## src/rtl/squash_pkg.sv

```systemverilog
// Game-level constants and state encoding shared by the squash score logic.
package squash_pkg;

  localparam int SCORE_W = 2;

  typedef enum logic [1:0] {
    IDLE   = 2'd0,
    PLAY   = 2'd1,
    SCORED = 2'd2,
    OVER   = 2'd3
  } state_t;

endpackage : squash_pkg

```

## src/rtl/squash_event_edge.sv

```systemverilog
// Registered rising-edge detector for the three game inputs
// (bit 0 = start, bit 1 = rally_won, bit 2 = rally_lost).
// History resets to 0, so a level already high when reset releases
// produces one rising edge on the following cycle.
module squash_event_edge (
  input  logic       clock,
  input  logic       reset,
  input  logic [2:0] levels,
  output logic [2:0] rise
);

  logic [2:0] levels_d1;

  // Capture one cycle of history and register the rising-edge strobe.
  always_ff @(posedge clock) begin
    if (reset) begin
      levels_d1 <= 3'b000;
      rise      <= 3'b000;
    end else begin
      levels_d1 <= levels;
      rise      <= levels & ~levels_d1;
    end
  end

endmodule : squash_event_edge

```

## src/rtl/squash_score_keeper.sv

```systemverilog
// Score/game controller feeding the squash display stage. Converts rally
// result edges into a saturating score and a game-over flag with an
// end-of-game hold that returns to IDLE on its own.
// All outputs are registered; the FSM state is exposed on dbg_state.
module squash_score_keeper
  import squash_pkg::*;
#(
  parameter int WIN_SCORE   = 3,
  parameter int HOLD_CYCLES = 200_000_000,
  parameter int HOLD_W      = 28
) (
  input  logic               clock,
  input  logic               reset,
  input  logic               start,
  input  logic               rally_won,
  input  logic               rally_lost,
  output logic [SCORE_W-1:0] rightpscore,
  output logic               gamestate,
  output logic               in_play,
  output logic               score_pulse,
  output state_t             dbg_state
);

  localparam logic [SCORE_W-1:0] WIN_S     = SCORE_W'(WIN_SCORE);
  localparam logic [HOLD_W-1:0]  HOLD_LAST = HOLD_W'(HOLD_CYCLES - 1);

  logic [2:0] ev;
  logic       start_ev;
  logic       won_ev;
  logic       lost_ev;

  state_t              state;
  state_t              state_nxt;
  logic [SCORE_W-1:0]  score_nxt;
  logic [SCORE_W-1:0]  score_inc;
  logic                gamestate_nxt;
  logic                in_play_nxt;
  logic                score_pulse_nxt;
  logic [HOLD_W-1:0]   hold_cnt;
  logic [HOLD_W-1:0]   hold_cnt_nxt;

  squash_event_edge u_edge (
    .clock  (clock),
    .reset  (reset),
    .levels ({rally_lost, rally_won, start}),
    .rise   (ev)
  );

  assign start_ev  = ev[0];
  assign won_ev    = ev[1];
  // A lost rally never changes score or state; it is decoded for clarity only.
  assign lost_ev   = ev[2];
  assign score_inc = rightpscore + 1'b1;
  assign dbg_state = state;

  // State, score, hold counter and registered outputs.
  always_ff @(posedge clock) begin
    if (reset) begin
      state       <= IDLE;
      rightpscore <= '0;
      gamestate   <= 1'b0;
      in_play     <= 1'b0;
      score_pulse <= 1'b0;
      hold_cnt    <= '0;
    end else begin
      state       <= state_nxt;
      rightpscore <= score_nxt;
      gamestate   <= gamestate_nxt;
      in_play     <= in_play_nxt;
      score_pulse <= score_pulse_nxt;
      hold_cnt    <= hold_cnt_nxt;
    end
  end

  // Next-state decision; won beats lost when both arrive together.
  always_comb begin
    state_nxt = state;
    case (state)
      IDLE:    if (start_ev) state_nxt = PLAY;
      PLAY:    if (won_ev) state_nxt = SCORED;
               else if (lost_ev) state_nxt = PLAY;
      SCORED:  state_nxt = (score_inc == WIN_S) ? OVER : PLAY;
      OVER:    if (start_ev) state_nxt = PLAY;
               else if (hold_cnt == HOLD_LAST) state_nxt = IDLE;
      default: state_nxt = IDLE;
    endcase
  end

  // Next values of score, game-over flag, hold counter and strobes.
  // in_play and score_pulse are derived from the next state so they line
  // up with PLAY and SCORED while still coming straight from flops.
  always_comb begin
    score_nxt     = rightpscore;
    gamestate_nxt = gamestate;
    hold_cnt_nxt  = hold_cnt;
    case (state)
      IDLE: begin
        if (start_ev) begin
          score_nxt     = '0;
          gamestate_nxt = 1'b0;
        end
      end
      SCORED: begin
        score_nxt = score_inc;
        if (score_inc == WIN_S) begin
          gamestate_nxt = 1'b1;
          hold_cnt_nxt  = '0;
        end
      end
      OVER: begin
        if (start_ev) begin
          score_nxt     = '0;
          gamestate_nxt = 1'b0;
          hold_cnt_nxt  = '0;
        end else if (hold_cnt == HOLD_LAST) begin
          gamestate_nxt = 1'b0;
          hold_cnt_nxt  = '0;
        end else begin
          hold_cnt_nxt = hold_cnt + 1'b1;
        end
      end
      default: ;
    endcase
    in_play_nxt     = (state_nxt == PLAY);
    score_pulse_nxt = (state_nxt == SCORED);
  end

endmodule : squash_score_keeper

```

## config.mk

```make
export PLATFORM = ihp-sg13g2
export DESIGN_NAME = squash_score_keeper
export DESIGN_NICKNAME = d
export VERILOG_FILES = /design/src/rtl/squash_pkg.sv /design/src/rtl/squash_event_edge.sv /design/src/rtl/squash_score_keeper.sv
export SDC_FILE = /design/constraint.sdc
export NUM_CORES = 1
export LEC_CHECK = 0
export BUFFER_PORTS_ARGS = -buffer_cell sg13g2_buf_2
export CAP_MARGIN = 15
export CORE_UTILIZATION = 45
export DETAILED_ROUTE_END_ITERATION = 8
export GPL_TIMING_DRIVEN = 1
export SLEW_MARGIN = 30
export SYNTH_ARGS = -nofsm -noshare
export SYNTH_HDL_FRONTEND = slang
export SYNTH_HIERARCHICAL = 1
export SYNTH_SLANG_ARGS = --single-unit
```

## constraint.sdc

```tcl
create_clock -name clock -period 1.9 [get_ports clock]
set_input_delay 0.19 -clock clock [delete_from_list [all_inputs] [get_ports clock]]
set_output_delay 0.19 -clock clock [all_outputs]
set_load 0.02 [all_outputs]
```

## ihp-sg13g2_excerpts/config.mk

```make
# Some lines of ihp-sg13g2/config.mk
# A value set with ?= is a default, which the design's own settings replace.
export DONT_USE_CELLS += \
sg13g2_lgcp_1 \
sg13g2_sighold \
sg13g2_slgcp_1 \
sg13g2_dfrbp_2
export MIN_ROUTING_LAYER    ?= Metal2
export MAX_ROUTING_LAYER    ?= Metal5
```

## ihp-sg13g2_excerpts/tech.lef

```lef
# Some lines of ihp-sg13g2/lef/sg13g2_tech.lef
LAYER Metal2
  TYPE ROUTING ;
  DIRECTION VERTICAL ;
  PITCH 0.48 ;
  WIDTH 0.20 ;
END Metal2
LAYER Metal3
  TYPE ROUTING ;
  DIRECTION HORIZONTAL ;
  PITCH 0.42 ;
  WIDTH 0.20 ;
END Metal3
LAYER Metal4
  TYPE ROUTING ;
  DIRECTION VERTICAL ;
  PITCH 0.48 ;
  WIDTH 0.20 ;
END Metal4
LAYER Metal5
  TYPE ROUTING ;
  DIRECTION HORIZONTAL ;
  PITCH 0.42 ;
  WIDTH 0.20 ;
END Metal5
# Some lines of ihp-sg13g2/lef/sg13g2_stdcell.lef
SITE CoreSite
  CLASS CORE ;
  SIZE 0.48 BY 3.78 ;
END CoreSite
```

## ihp-sg13g2_excerpts/setRC.tcl

```tcl
# Some lines of ihp-sg13g2/setRC.tcl
# Resistance in kohm and capacitance in pF, per um of wire. Final timing uses extracted values instead.
set_layer_rc -layer Metal2 -resistance 2.53519E-03 -capacitance 1.69121E-04
set_layer_rc -layer Metal3 -resistance 1.54329E-03 -capacitance 1.82832E-04
set_layer_rc -layer Metal4 -resistance 6.31424E-04 -capacitance 1.66454E-04
set_layer_rc -layer Metal5 -resistance 6.84051E-04 -capacitance 8.57431E-05
set_wire_rc -signal -resistance 2.07259E-03 -capacitance 1.73072E-04
set_wire_rc -clock -resistance 2.48603E-03 -capacitance 1.44812E-04
```

## ihp-sg13g2_excerpts/cells.lib

```liberty
/* Excerpt of the cell library that the flow read, with its values unchanged. Cells: for some kinds
   of gate, the type with the most total area after synthesis of run 1. It also covers part of the
   worst setup path after layout of run 1. Some of that path's arcs have their delay table, with
   only the index points near the path's slews and loads. The other tables are samples, cut to their
   first index points. Other cells, attributes and tables are omitted. */
/* ihp-sg13g2/lib/sg13g2_stdcell_typ_1p20V_25C.lib */
library (sg13g2_stdcell_typ_1p20V_25C) {
  delay_model : table_lookup;
  capacitive_load_unit (1,pf);
  leakage_power_unit : "1pW";
  time_unit : "1ns";
  voltage_unit : "1V";
  nom_temperature : 25;
  nom_voltage : 1.2;
  operating_conditions (sg13g2_stdcell_typ_1p20V_25C) {
    process : 1;
    temperature : 25;
    voltage : 1.2;
  }
  lu_table_template (TIMING_DELAY_7x7ds1) {
    variable_1 : input_net_transition;
    variable_2 : total_output_net_capacitance;
  }
  power_lut_template (passive_POWER_7x1ds1) {
    variable_1 : input_transition_time;
  }
  cell (sg13g2_a21oi_1) {
    area : 9.072;
    pin (Y) {
      direction : "output";
      function : "!((A1*A2)+B1)";
      max_capacitance : 0.3;
      timing () {
        related_pin : "A2";
        timing_sense : negative_unate;
        timing_type : combinational;
        cell_rise (TIMING_DELAY_7x7ds1) {
          index_1 ("0.0186, 0.0966, 0.174, 0.3294");
          index_2 ("0.039, 0.0648, 0.108");
          values ( \
            "0.276798, 0.42621, 0.675843", \
            "0.310125, 0.459486, 0.709508", \
            "0.338835, 0.488364, 0.738427", \
            "0.393826, 0.546295, 0.796906" \
          );
        }
      }
    }
    pin (A1) {
      direction : "input";
      capacitance : 0.00301392;
    }
    pin (A2) {
      direction : "input";
      capacitance : 0.00304949;
    }
    pin (B1) {
      direction : "input";
      capacitance : 0.00287829;
    }
  }
  cell (sg13g2_dfrbpq_1) {
    area : 48.9888;
    cell_leakage_power : 510.516;
    pin (Q) {
      direction : "output";
      function : "IQ";
      max_capacitance : 0.3;
      timing () {
        related_pin : "CLK";
        timing_sense : non_unate;
        timing_type : rising_edge;
        cell_rise (TIMING_DELAY_7x7ds1) {
          index_1 ("0.0186, 0.0966");
          index_2 ("0.0234, 0.039");
          values ( \
            "0.221556, 0.264872", \
            "0.259702, 0.303134" \
          );
        }
      }
    }
    pin (CLK) {
      direction : "input";
      capacitance : 0.00276968;
      internal_power () {
        rise_power (passive_POWER_7x1ds1) {
          index_1 ("0.0186, 0.0966, 0.174");
          values ( \
            "0.0110468, 0.0106605, 0.0106869" \
          );
        }
      }
    }
    pin (D) {
      direction : "input";
      capacitance : 0.00141962;
    }
    pin (RESET_B) {
      direction : "input";
      capacitance : 0.00508666;
    }
    ff (IQ,IQN) {
      clear : "RESET_B'";
      clocked_on : "CLK";
      next_state : "D";
    }
  }
  cell (sg13g2_nand4_1) {
    area : 10.8864;
    cell_leakage_power : 91.5718;
    pin (Y) {
      direction : "output";
      function : "!(A*B*C*D)";
      max_capacitance : 0.3;
      timing () {
        related_pin : "C";
        timing_sense : negative_unate;
        timing_type : combinational;
        cell_fall (TIMING_DELAY_7x7ds1) {
          index_1 ("0.0966, 0.174");
          index_2 ("0.001, 0.0234");
          values ( \
            "0.10484, 0.287102", \
            "0.122763, 0.31317" \
          );
        }
      }
    }
    pin (A) {
      direction : "input";
      capacitance : 0.00287103;
    }
    pin (B) {
      direction : "input";
      capacitance : 0.00301034;
    }
    pin (C) {
      direction : "input";
      capacitance : 0.00302907;
    }
    pin (D) {
      direction : "input";
      capacitance : 0.00299934;
    }
  }
  cell (sg13g2_nor2_1) {
    area : 7.2576;
    cell_leakage_power : 82.9235;
    pin (Y) {
      direction : "output";
      function : "!(A+B)";
      max_capacitance : 0.3;
    }
    pin (A) {
      direction : "input";
      capacitance : 0.00304068;
    }
    pin (B) {
      direction : "input";
      capacitance : 0.00291906;
    }
  }
  cell (sg13g2_nor3_1) {
    area : 9.072;
    pin (Y) {
      direction : "output";
      function : "!(A+B+C)";
      max_capacitance : 0.3;
      timing () {
        related_pin : "B";
        timing_sense : negative_unate;
        timing_type : combinational;
        cell_fall (TIMING_DELAY_7x7ds1) {
          index_1 ("0.3294, 0.6408");
          index_2 ("0.001, 0.0234");
          values ( \
            "0.0924749, 0.211859", \
            "0.12004, 0.28928" \
          );
        }
      }
    }
    pin (A) {
      direction : "input";
      capacitance : 0.00301098;
    }
    pin (B) {
      direction : "input";
      capacitance : 0.00302226;
    }
    pin (C) {
      direction : "input";
      capacitance : 0.00289876;
    }
  }
  cell (sg13g2_or3_1) {
    area : 12.7008;
    pin (X) {
      direction : "output";
      function : "(A+B+C)";
      max_capacitance : 0.3;
      timing () {
        related_pin : "B";
        timing_sense : positive_unate;
        timing_type : combinational;
        cell_fall (TIMING_DELAY_7x7ds1) {
          index_1 ("0.0186, 0.0966");
          index_2 ("0.0234, 0.039, 0.0648");
          values ( \
            "0.203094, 0.240933, 0.300179", \
            "0.231527, 0.269774, 0.328907" \
          );
        }
      }
    }
    pin (A) {
      direction : "input";
      capacitance : 0.00259423;
    }
    pin (B) {
      direction : "input";
      capacitance : 0.00252763;
    }
    pin (C) {
      direction : "input";
      capacitance : 0.00240308;
    }
  }
  cell (sg13g2_or3_2) {
    area : 14.5152;
    pin (X) {
      direction : "output";
      function : "(A+B+C)";
      max_capacitance : 0.6;
      timing () {
        related_pin : "A";
        timing_sense : positive_unate;
        timing_type : combinational;
        cell_fall (TIMING_DELAY_7x7ds1) {
          index_1 ("0.174, 0.3294");
          index_2 ("0.001, 0.0468, 0.078");
          values ( \
            "0.214708, 0.30635, 0.347315", \
            "0.246853, 0.341083, 0.382763" \
          );
        }
      }
    }
    pin (A) {
      direction : "input";
      capacitance : 0.00258569;
    }
    pin (B) {
      direction : "input";
      capacitance : 0.00252154;
    }
    pin (C) {
      direction : "input";
      capacitance : 0.00239671;
    }
  }
  cell (sg13g2_xor2_1) {
    area : 14.5152;
    cell_leakage_power : 184.817;
    pin (X) {
      direction : "output";
      function : "(A^B)";
      max_capacitance : 0.3;
    }
    pin (A) {
      direction : "input";
      capacitance : 0.00574527;
    }
    pin (B) {
      direction : "input";
      capacitance : 0.00513561;
    }
  }
}
```

# Cells and area after synthesis of run 1, for the excerpt's cell types
# synth_cells_by_type
cell_type	count	total_area_um2
dfrbpq_1	41	2008.5
nor2_1	26	188.7
nand4_1	16	174.2
xor2_1	12	174.2
a21oi_1	15	136.1
nor3_1	12	108.9
or3_1	4	50.8
or3_2	1	14.5
types not in the excerpt (22)	117	1110.2
total	244	3966.1

# Slew, load and delay along the final worst setup path of run 1
# With extracted wires. A load is pins plus wire; the timer also models wire resistance, so a delay can differ from the table's value at that load.
# layout_path_start
path_kind	register to register
launch_clock_arrival_ns	0.2265
# layout_arcs
cell_type	arc	edge_in_out	input_wire_delay_ns	input_slew_ns	fanout	load_cap_pF	cell_delay_ns
dfrbpq_1	CLK -> Q	rise -> rise	0.0000	0.0398	7	0.0312	0.2534
nand4_1	C -> Y	rise -> fall	0.0003	0.1319	3	0.0161	0.2385
or3_2	A -> X	fall -> fall	0.0001	0.2080	4	0.0203	0.2605
or3_1	B -> X	fall -> fall	0.0003	0.0675	8	0.0337	0.2457
a21oi_1	A2 -> Y	fall -> rise	0.0004	0.1238	7	0.0399	0.3249
nor3_1	B -> Y	rise -> fall	0.0007	0.3469	1	0.0035	0.1079
# layout_path_end
t_arrival_ns	1.6592
required_time_ns	1.9981
setup_slack_ns	0.3390

==> results of run 1 <==
==> worst min path at each step <==
| stage | from | slack, ns | cells past startpoint | to |
|---|---|---|---|---|
| 6_report | rally_won | 0.13 | 2 | u_edge/levels_d1[1] |
| 5_1_grt | rally_won | 0.11 | 2 | u_edge/levels_d1[1] |
| 4_1_cts | rally_won | 0.12 | 2 | u_edge/levels_d1[1] |
| 3_5_place_dp | u_edge/levels_d1[0] | 0.22 | 1 | u_edge/rise[0] |
| 3_3_place_gp | u_edge/levels_d1[0] | 0.22 | 1 | u_edge/rise[0] |
| 2_1_floorplan | u_edge/levels_d1[0] | 0.21 | 1 | u_edge/rise[0] |
==> per-stage QoR <==
stage	util, %	hold slack (ns)	instance area (sq um)
after floorplan	-	0.214	4120
after global placement	50.7	0.217	4240
after detailed placement	50.7	0.218	4240
after CTS	52.4	0.123	4380
after global routing	52.4	0.110	4380
final	52.4	0.129	4380
==> layout make-up <==
class,instances,area [sq um],share of cell area [%]
flip-flops and latches,39,1910,43.6
multi-input cells,177,1790,40.8
tie cells,39,283,6.46
repair buffers,24,192,4.39
clock buffers,9,131,2.98
inverters,13,70.8,1.62
clock inverters,1,5.44,0.124
==> metal layers <==
metal | share of wire [%] | global-route usage [%] | vias to the layer above
Metal1 | - | - | 968
Metal2 | 53 | 13.9 | 761
Metal3 | 45 | 9.41 | 23
Metal4 | 2.2 | 0 | 0
Metal5 | 0 | 0 | -
==> power breakdown <==
| group | internal, W | switching, W |
|---|---|---|
| Clock | 0.000175 | 0.000178 |
| Sequential | 0.00113 | 0.00000720 |
| Combinational | 0.0000167 | 0.0000333 |
| Total | 0.00132 | 0.000219 |
==> registers in the layout, summed over array words and instances (netlist names) <==
register	flops
score_pulse	1
u_edge/rise	2
hold_cnt	28
gamestate	1
rightpscore	2
u_edge/levels_d1	2
in_play	1
dbg_state	2
==> worst max-delay path, delay by kind of cell, from the launching register on <==
| family | cells | cell delay, ns |
|---|---|---|
| and+or+nand+nor | 4 | 0.86 |
| AOI/OAI and AO/OA | 1 | 0.32 |
| DFF | 1 | 0.25 |
==> placed cells by master, fill, tap and decap left out, drive strengths merged, types with 12 or more instances in the layout <==
master  count
tiehi      39
nand2      13
nor2       26
inv        14
a21oi      15
buf        33
nand4      16
dfrbpq     39
xor2       12
nor3       13
nand3      15
==> results.cfg, run 1 <==
[outcome]
outcome = finished, final reports clean

[floorplan]
fp-row-count = 24
die_y_um = 127
dieArea_sq_mm = 0.0162
die_x_um = 127
initial_core_util_pct = 46.0
tapCellCount = 0
num_io_pins = 12
core_area_sq_mm = 0.00836

[clock_network]
clockRootBuffer = buf_4
clkLatencyLatePin_ns = 0.23
cts_tree = done
clk_pin_slew_ns = 0.04
numCtsBuffers = 9
clock-sinks = 39
cts_resized = 0
cts_buffer_depth = 2
postCtsSetupRepairBufs = 0
htreeDepth = 3
cts_hold_repair.buffers = 0

[drt]
antenna_left = 0
wl_per_cell_um = 20.1
routed_wl_um = 6070
viasPerCell = 5.80
drcViolationCount = 0
wl_metal3_um = 2750
vias = 1752
wl_metal4_um = 133
wl_metal2_um = 3190
drtIter0Drc = 102
drtPass1Iterations = 4

[power]
power.total_w = 0.00154
ir_drop_v = 0.00343
p_per_area_mw_per_mm2 = 351
leakagePower_nw = 261

[grt]
grt_start_max_net_pins = 9
grt_pass1_wl_um = 10100
track_usage_pct = 5.71
grt-ovfl-total = 0
grt_antenna_before_repair = 0
grt_pass1_vias = 1776

[setup_path]
startpoint_type = register
worstPathMaxFanout = 8
arrival_ns = 1.66
cp-endpoint = hold_cnt[15]
critPathKind = reg -> reg
crit_path_start = hold_cnt[2]
timing.rr.start = hold_cnt[2]
reg2reg_to = hold_cnt[15]
reg2reg_depth = 5
crit_slowest_cell = a21oi_1
worstPathCellList = nand4_1, or3_2, or3_1, a21oi_1, nor3_1
cp-end-kind = register
r2r_slack_ns = 0.34
worstPathRequired_ns = 2.00
cp_slowest_stage_delay_ns = 0.32

[sta]
rsz0062_at_grt = false
slew_headroom_pct = 85.6
fin_skew_ns = 0.00558
setup_violations = 0
drv_fanout = 0
fin_crit_ns = 1.56
period_share_pct = 82.2
tightest_slew_ns = 0.361
finalSetupTns_ns = 0
hold_viol_final = 0
fin_ws_ns = 0.339
maxSlewViolCount = 0
fmax_mhz = 641

[place]
dp.cells = 292
hpwl_um = 4660
gp_congestion = 0.470
port_buffers = 10
dp_slack_ns = 0.333

[layout]
area_delta_synth_final_pct = 13.8
antenna-diode-count = 0
instances_no_fill = 302
fillers = 490
drive_gt1_share_pct = 7.95
nNetsFinal = 308

[logic_synthesis]
synth.avg_cell_area_sq_um = 16.0
netlist_instances = 240
netlist_area_sq_mm = 0.00385
synth-warning-count = 4

[hold_path]
min_path_type = in -> reg

[job]
max-cap-violations = 0
(Power assumes the default switching activity.)
==> run 2, diff against run 1 <==
--- a/config.mk
+++ b/config.mk
@@ -5,6 +5,7 @@
 export SDC_FILE = /design/constraint.sdc
 export NUM_CORES = 1
 export LEC_CHECK = 0
+export ABC_AREA = 1
 export BUFFER_PORTS_ARGS = -buffer_cell sg13g2_buf_2
 export CAP_MARGIN = 15
 export CORE_UTILIZATION = 45
==> constraint.sdc (replaced) <==
create_clock -name clock -period 1.5 [get_ports clock]
set_input_delay 0.15 -clock clock [delete_from_list [all_inputs] [get_ports clock]]
set_output_delay 0.15 -clock clock [all_outputs]
set_load 0.02 [all_outputs]
==> results.cfg, run 2 <==
[outcome]
outcome = finished, final reports clean

[drt]
drtPass1Iterations = 4
routed_wl_um = 5100
viasPerCell = 5.15
wl_per_cell_um = 16.3
antenna_left = 0
drtIter0Drc = 73
drcViolationCount = 0
vias = 1613

[clock_network]
htreeDepth = 3
numCtsBuffers = 9
cts_buffer_depth = 2
clock-sinks = 39
cts_tree = done
cts_hold_repair.buffers = 0
clk_pin_slew_ns = 0.04
clkLatencyLatePin_ns = 0.22
clockRootBuffer = buf_4

[layout]
fillers = 445
instances_no_fill = 313
drive_gt1_share_pct = 17.9
regMostFlops = hold_cnt
antenna-diode-count = 0
nNetsFinal = 319
final_common_cell = tiehi
largest_reg_flops = 28
layout_common_cells = tiehi, inv_1, nor2_1, dfrbpq_1, nand2_1
area_delta_synth_final_pct = 17.7

[logic_synthesis]
netlist_instances = 242
netlist_area_sq_mm = 0.00363
synth.avg_cell_area_sq_um = 15.0
synth-warning-count = 4

[grt]
grt-ovfl-total = 0
use_metal4_pct = 0
grt_pass1_wl_um = 8900
grt.busiest_layer = Metal2
grtUsagemetal3_pct = 8.64
metal2_usage_pct = 12.1
grt_start_max_net_pins = 9
track_usage_pct = 5.07
grt_pass1_vias = 1661
grt_antenna_before_repair = 0

[sta]
slew_headroom_pct = 92.3
drv_fanout = 0
hold_viol_final = 0
rsz0062_at_grt = true
fin_ws_ns = 0.0987
tightest_slew_ns = 0.194
maxSlewViolCount = 0
fin_skew_ns = 0.00674
setup_violations = 0
fmax_mhz = 714
fin_hold_ws_ns = 0.0792
period_share_pct = 93.4
fin_crit_ns = 1.40

[floorplan]
fp-row-count = 23
initial_core_util_pct = 46.8
die_x_um = 125
dieArea_sq_mm = 0.0156
core_area_sq_mm = 0.00776
num_io_pins = 12
tapCellCount = 0
die_y_um = 125

[setup_path]
arrival_ns = 1.50
crit_slowest_cell = nand4_1
worstPathRequired_ns = 1.60
cp-end-kind = register
cp_slowest_stage_delay_ns = 0.21
crit_buf_inv = 0
critPathKind = reg -> reg
critical-path-top-delay-family = simple AND/OR/NAND/NOR gates
worstPathCellList = nand2_2, nor2_2, nand3_1, nor3_2, nand4_1, nor3_2, nand2_1, nand2_1, nand3_1, a21oi_1
startpoint_type = register
worstPathMaxFanout = 4

[power]
p_clk_share_pct = 23.3
p_sw_w = 0.000265
power.internal_w = 0.00165
p_per_area_mw_per_mm2 = 449
swShare_pct = 13.8
pwr-share-seq_pct = 74.1
ir_drop_v = 0.00274
leakagePower_nw = 231
share_comb_of_total_power_pct = 2.7

[place]
port_buffers = 10
gp_congestion = 0.454
dp.cells = 296
dp_slack_ns = 0.103
hpwl_um = 3970

[job]
max-cap-violations = 0

[hold_path]
min_path_type = in -> reg
==> run 2: cell types whose count changed in the layout (fill, tap and decap cells not counted), moves of 8 or more <==
cell,before,now
dfrbpq_1,39,31
dfrbpq_2,0,8
inv_1,14,37
nand2_1,13,27
nand2_2,0,9
nand4_1,16,3
xor2_1,12,1
==> run 2: metrics by stage <==
step	utilization [%]	instance area, sq um	power [W]	TNS [ns]
finish	55.0	4270	0.00192	0
global route	55.0	4270	0.00199	-0.0909
CTS	53.8	4180	0.00194	0
detailed placement	52.1	4040	0.00149	0
global placement	52.1	4040	0.00149	0
floorplan	-	3900	0.00147	0
==> run 2: final timing paths <==
path / slack [ns] / endpoint / from / cells after the start
worst min register to register: 0.25 / u_edge/rise[1] / u_edge/levels_d1[1] / 1
worst max-delay path: 0.1 / hold_cnt[25] / hold_cnt[1] / 10
worst min-delay path: 0.08 / u_edge/rise[1] / rally_won / 3
worst max register to register: 0.1 / hold_cnt[25] / hold_cnt[1] / 10
==> run 2: final cells by class <==
type	instances	area (sq um)	share of cell area [%]
multi-input cells	157	1470	34.5
clock buffers	9	131	3.06
clock inverters	1	5.44	0.127
flip-flops and latches	39	1930	45.1
repair buffers	28	230	5.40
tie cells	39	283	6.63
inverters	40	225	5.27
==> run 2: worst reg2reg max path, stage delays in order, from the launching register on <==
cell and delay [ns]:
dfrbpq_1 0.19, nand2_2 0.07, nor2_2 0.07, nand3_1 0.10
nor3_2 0.14, nand4_1 0.21, nor3_2 0.19, nand2_1 0.10
nand2_1 0.05, nand3_1 0.07, a21oi_1 0.08
==> run 2: repair_timing <==
item	CTS	global route
resized for setup	0	12
endpoints found under the setup margin	0	8
setup buffers	0	7
hold endpoints to repair	0	0
==> run 2: per-layer routing <==
metal   wire (um)  up-vias
Metal1          -      924
Metal2       2840      675
Metal3       2200       14
Metal4         54        0
Metal5          0        -
==> run 2: power by group through the flow <==
stage               Combinational [W]  Clock (W)  Sequential [W]
detailed placement          0.0000504          0         0.00144
finish                      0.0000510   0.000446         0.00142
CTS                         0.0000505   0.000467         0.00142
global placement            0.0000499          0         0.00144
floorplan                   0.0000314          0         0.00144
global route                0.0000590   0.000508         0.00142
==> run 3, diff against run 2 <==
--- a/config.mk
+++ b/config.mk
@@ -6,7 +6,7 @@
 export NUM_CORES = 1
 export LEC_CHECK = 0
 export ABC_AREA = 1
-export BUFFER_PORTS_ARGS = -buffer_cell sg13g2_buf_2
+export BUFFER_PORTS_ARGS = -buffer_cell sg13g2_buf_1
 export CAP_MARGIN = 15
 export CORE_UTILIZATION = 45
 export DETAILED_ROUTE_END_ITERATION = 8
==> results.cfg, run 3 (same netlist as run 2, synthesis figures left out) <==
[outcome]
outcome = finished, final reports clean

[setup_path]
worstPathRequired_ns = 1.60
worst_path_most_repeated_cell = nand2_2
critPathKind = reg -> reg
cp_slowest_stage_delay_ns = 0.21
startpoint_type = register
worstPathCellList = nand2_2, nor2_2, nand3_1, nor3_2, nand4_1, nor3_2, nand2_2, nand2_2, nand3_1, a21oi_1
crit_slowest_cell = dfrbpq_2
cp-end-kind = register
arrival_ns = 1.51
worstPathMaxFanout = 4

[layout]
nNetsFinal = 320
instances_no_fill = 314
drive_gt1_share_pct = 15.3
regMostFlops = hold_cnt
fillers = 456
area_delta_synth_final_pct = 17.5
final_common_cell = tiehi
layout_common_cells = tiehi, inv_1, nor2_1, dfrbpq_1, buf_1
largest_reg_flops = 28
antenna-diode-count = 0

[power]
leakagePower_nw = 227
ir_drop_v = 0.00474
p_per_area_mw_per_mm2 = 450

[drt]
wl_metal3_um = 2260
wl_per_cell_um = 17.6
viasPerCell = 5.30
drtIter0Drc = 104
wl_metal4_um = 169
routed_wl_um = 5540
drcViolationCount = 0
wl_metal2_um = 3110
antenna_left = 0
vias = 1665
drtPass1Iterations = 4

[floorplan]
fp-row-count = 23
core_area_sq_mm = 0.00776
dieArea_sq_mm = 0.0156
die_x_um = 125
die_y_um = 125
num_io_pins = 12
tapCellCount = 0
initial_core_util_pct = 46.8

[sta]
drv_fanout = 0
fin_hold_ws_ns = 0.0699
hold_viol_final = 0
fin_ws_ns = 0.0895
maxSlewViolCount = 0
period_share_pct = 94.0
slew_headroom_pct = 91.4
fin_skew_ns = 0.00681
fin_crit_ns = 1.41
fmax_mhz = 709
rsz0062_at_grt = true
finalSetupTns_ns = 0
setup_violations = 0
tightest_slew_ns = 0.215

[clock_network]
clock-sinks = 39
clkLatencyLatePin_ns = 0.23
clockRootBuffer = buf_4
cts_tree = done
numCtsBuffers = 9
htreeDepth = 3
cts_buffer_depth = 2
clk_pin_slew_ns = 0.04

[grt]
track_usage_pct = 5.36
metal2_usage_pct = 13.8
grt.busiest_layer = Metal2
use_metal4_pct = 0
grt-ovfl-total = 0
grtUsagemetal3_pct = 8.34
grt_start_max_net_pins = 9
grt_pass1_vias = 1634
grt_antenna_before_repair = 0
grt_pass1_wl_um = 9320

[hold_path]
min_path_type = in -> reg

[place]
gp_congestion = 0.456
dp_slack_ns = 0.0566
dp.cells = 294
port_buffers = 10
hpwl_um = 4180

[job]
max-cap-violations = 0
run 3: repair_timing:
action / CTS / global route
gates resized for setup: 0 / 14
hold buffers: 0 / 0
setup buffers: 0 / 10
endpoints found under the setup margin: 0 / 12
run 3: worst paths after layout:
kind / from / to / slack [ns] / cells past startpoint
hold reg to reg: u_edge/levels_d1[1] / u_edge/rise[1] / 0.24 / 1
hold / removal: rally_won / u_edge/rise[1] / 0.07 / 3
setup reg to reg: hold_cnt[0] / hold_cnt[26] / 0.09 / 10
setup / recovery: hold_cnt[0] / hold_cnt[26] / 0.09 / 10
run 3: area by class of cell:
class | instances | area [sq um] | share of cell area [%]
Tie cell | 39 | 283 | 6.64
Clock buffer | 9 | 131 | 3.06
Multi-Input combinational cell | 157 | 1480 | 34.6
Timing Repair Buffer | 29 | 220 | 5.15
Inverter | 40 | 225 | 5.27
Clock inverter | 1 | 5.44 | 0.128
Sequential cell | 39 | 1930 | 45.1
run 3: report_power, final:
part           total [W]  internal, W  switching, W
combinational  0.0000495    0.0000122     0.0000373
sequential       0.00142      0.00142    0.00000413
clock           0.000449     0.000222      0.000227
total            0.00192      0.00165      0.000268
run 3: critical path: cells and delay by family, from the launching register on:
family             cells  cell delay, ns
AOI/OAI and AO/OA      1            0.08
DFF                    1            0.21
and+or+nand+nor        9            0.98
run 3: metal layers:
metal,share of wire (%),up-vias
Metal3,41,35
Metal5,0.036,-
Metal1,-,923
Metal4,3.0,2
Metal2,56,705
run 3: per-stage QoR:
| stage | power [W] | cell area, sq um | util [%] |
|---|---|---|---|
| floorplan | 0.00147 | 3900 | - |
| global placement | 0.00148 | 4010 | 51.6 |
| detailed placement | 0.00148 | 4010 | 51.6 |
| CTS | 0.00193 | 4140 | 53.4 |
| global route | 0.00198 | 4270 | 55.0 |
| finish | 0.00192 | 4270 | 55.0 |
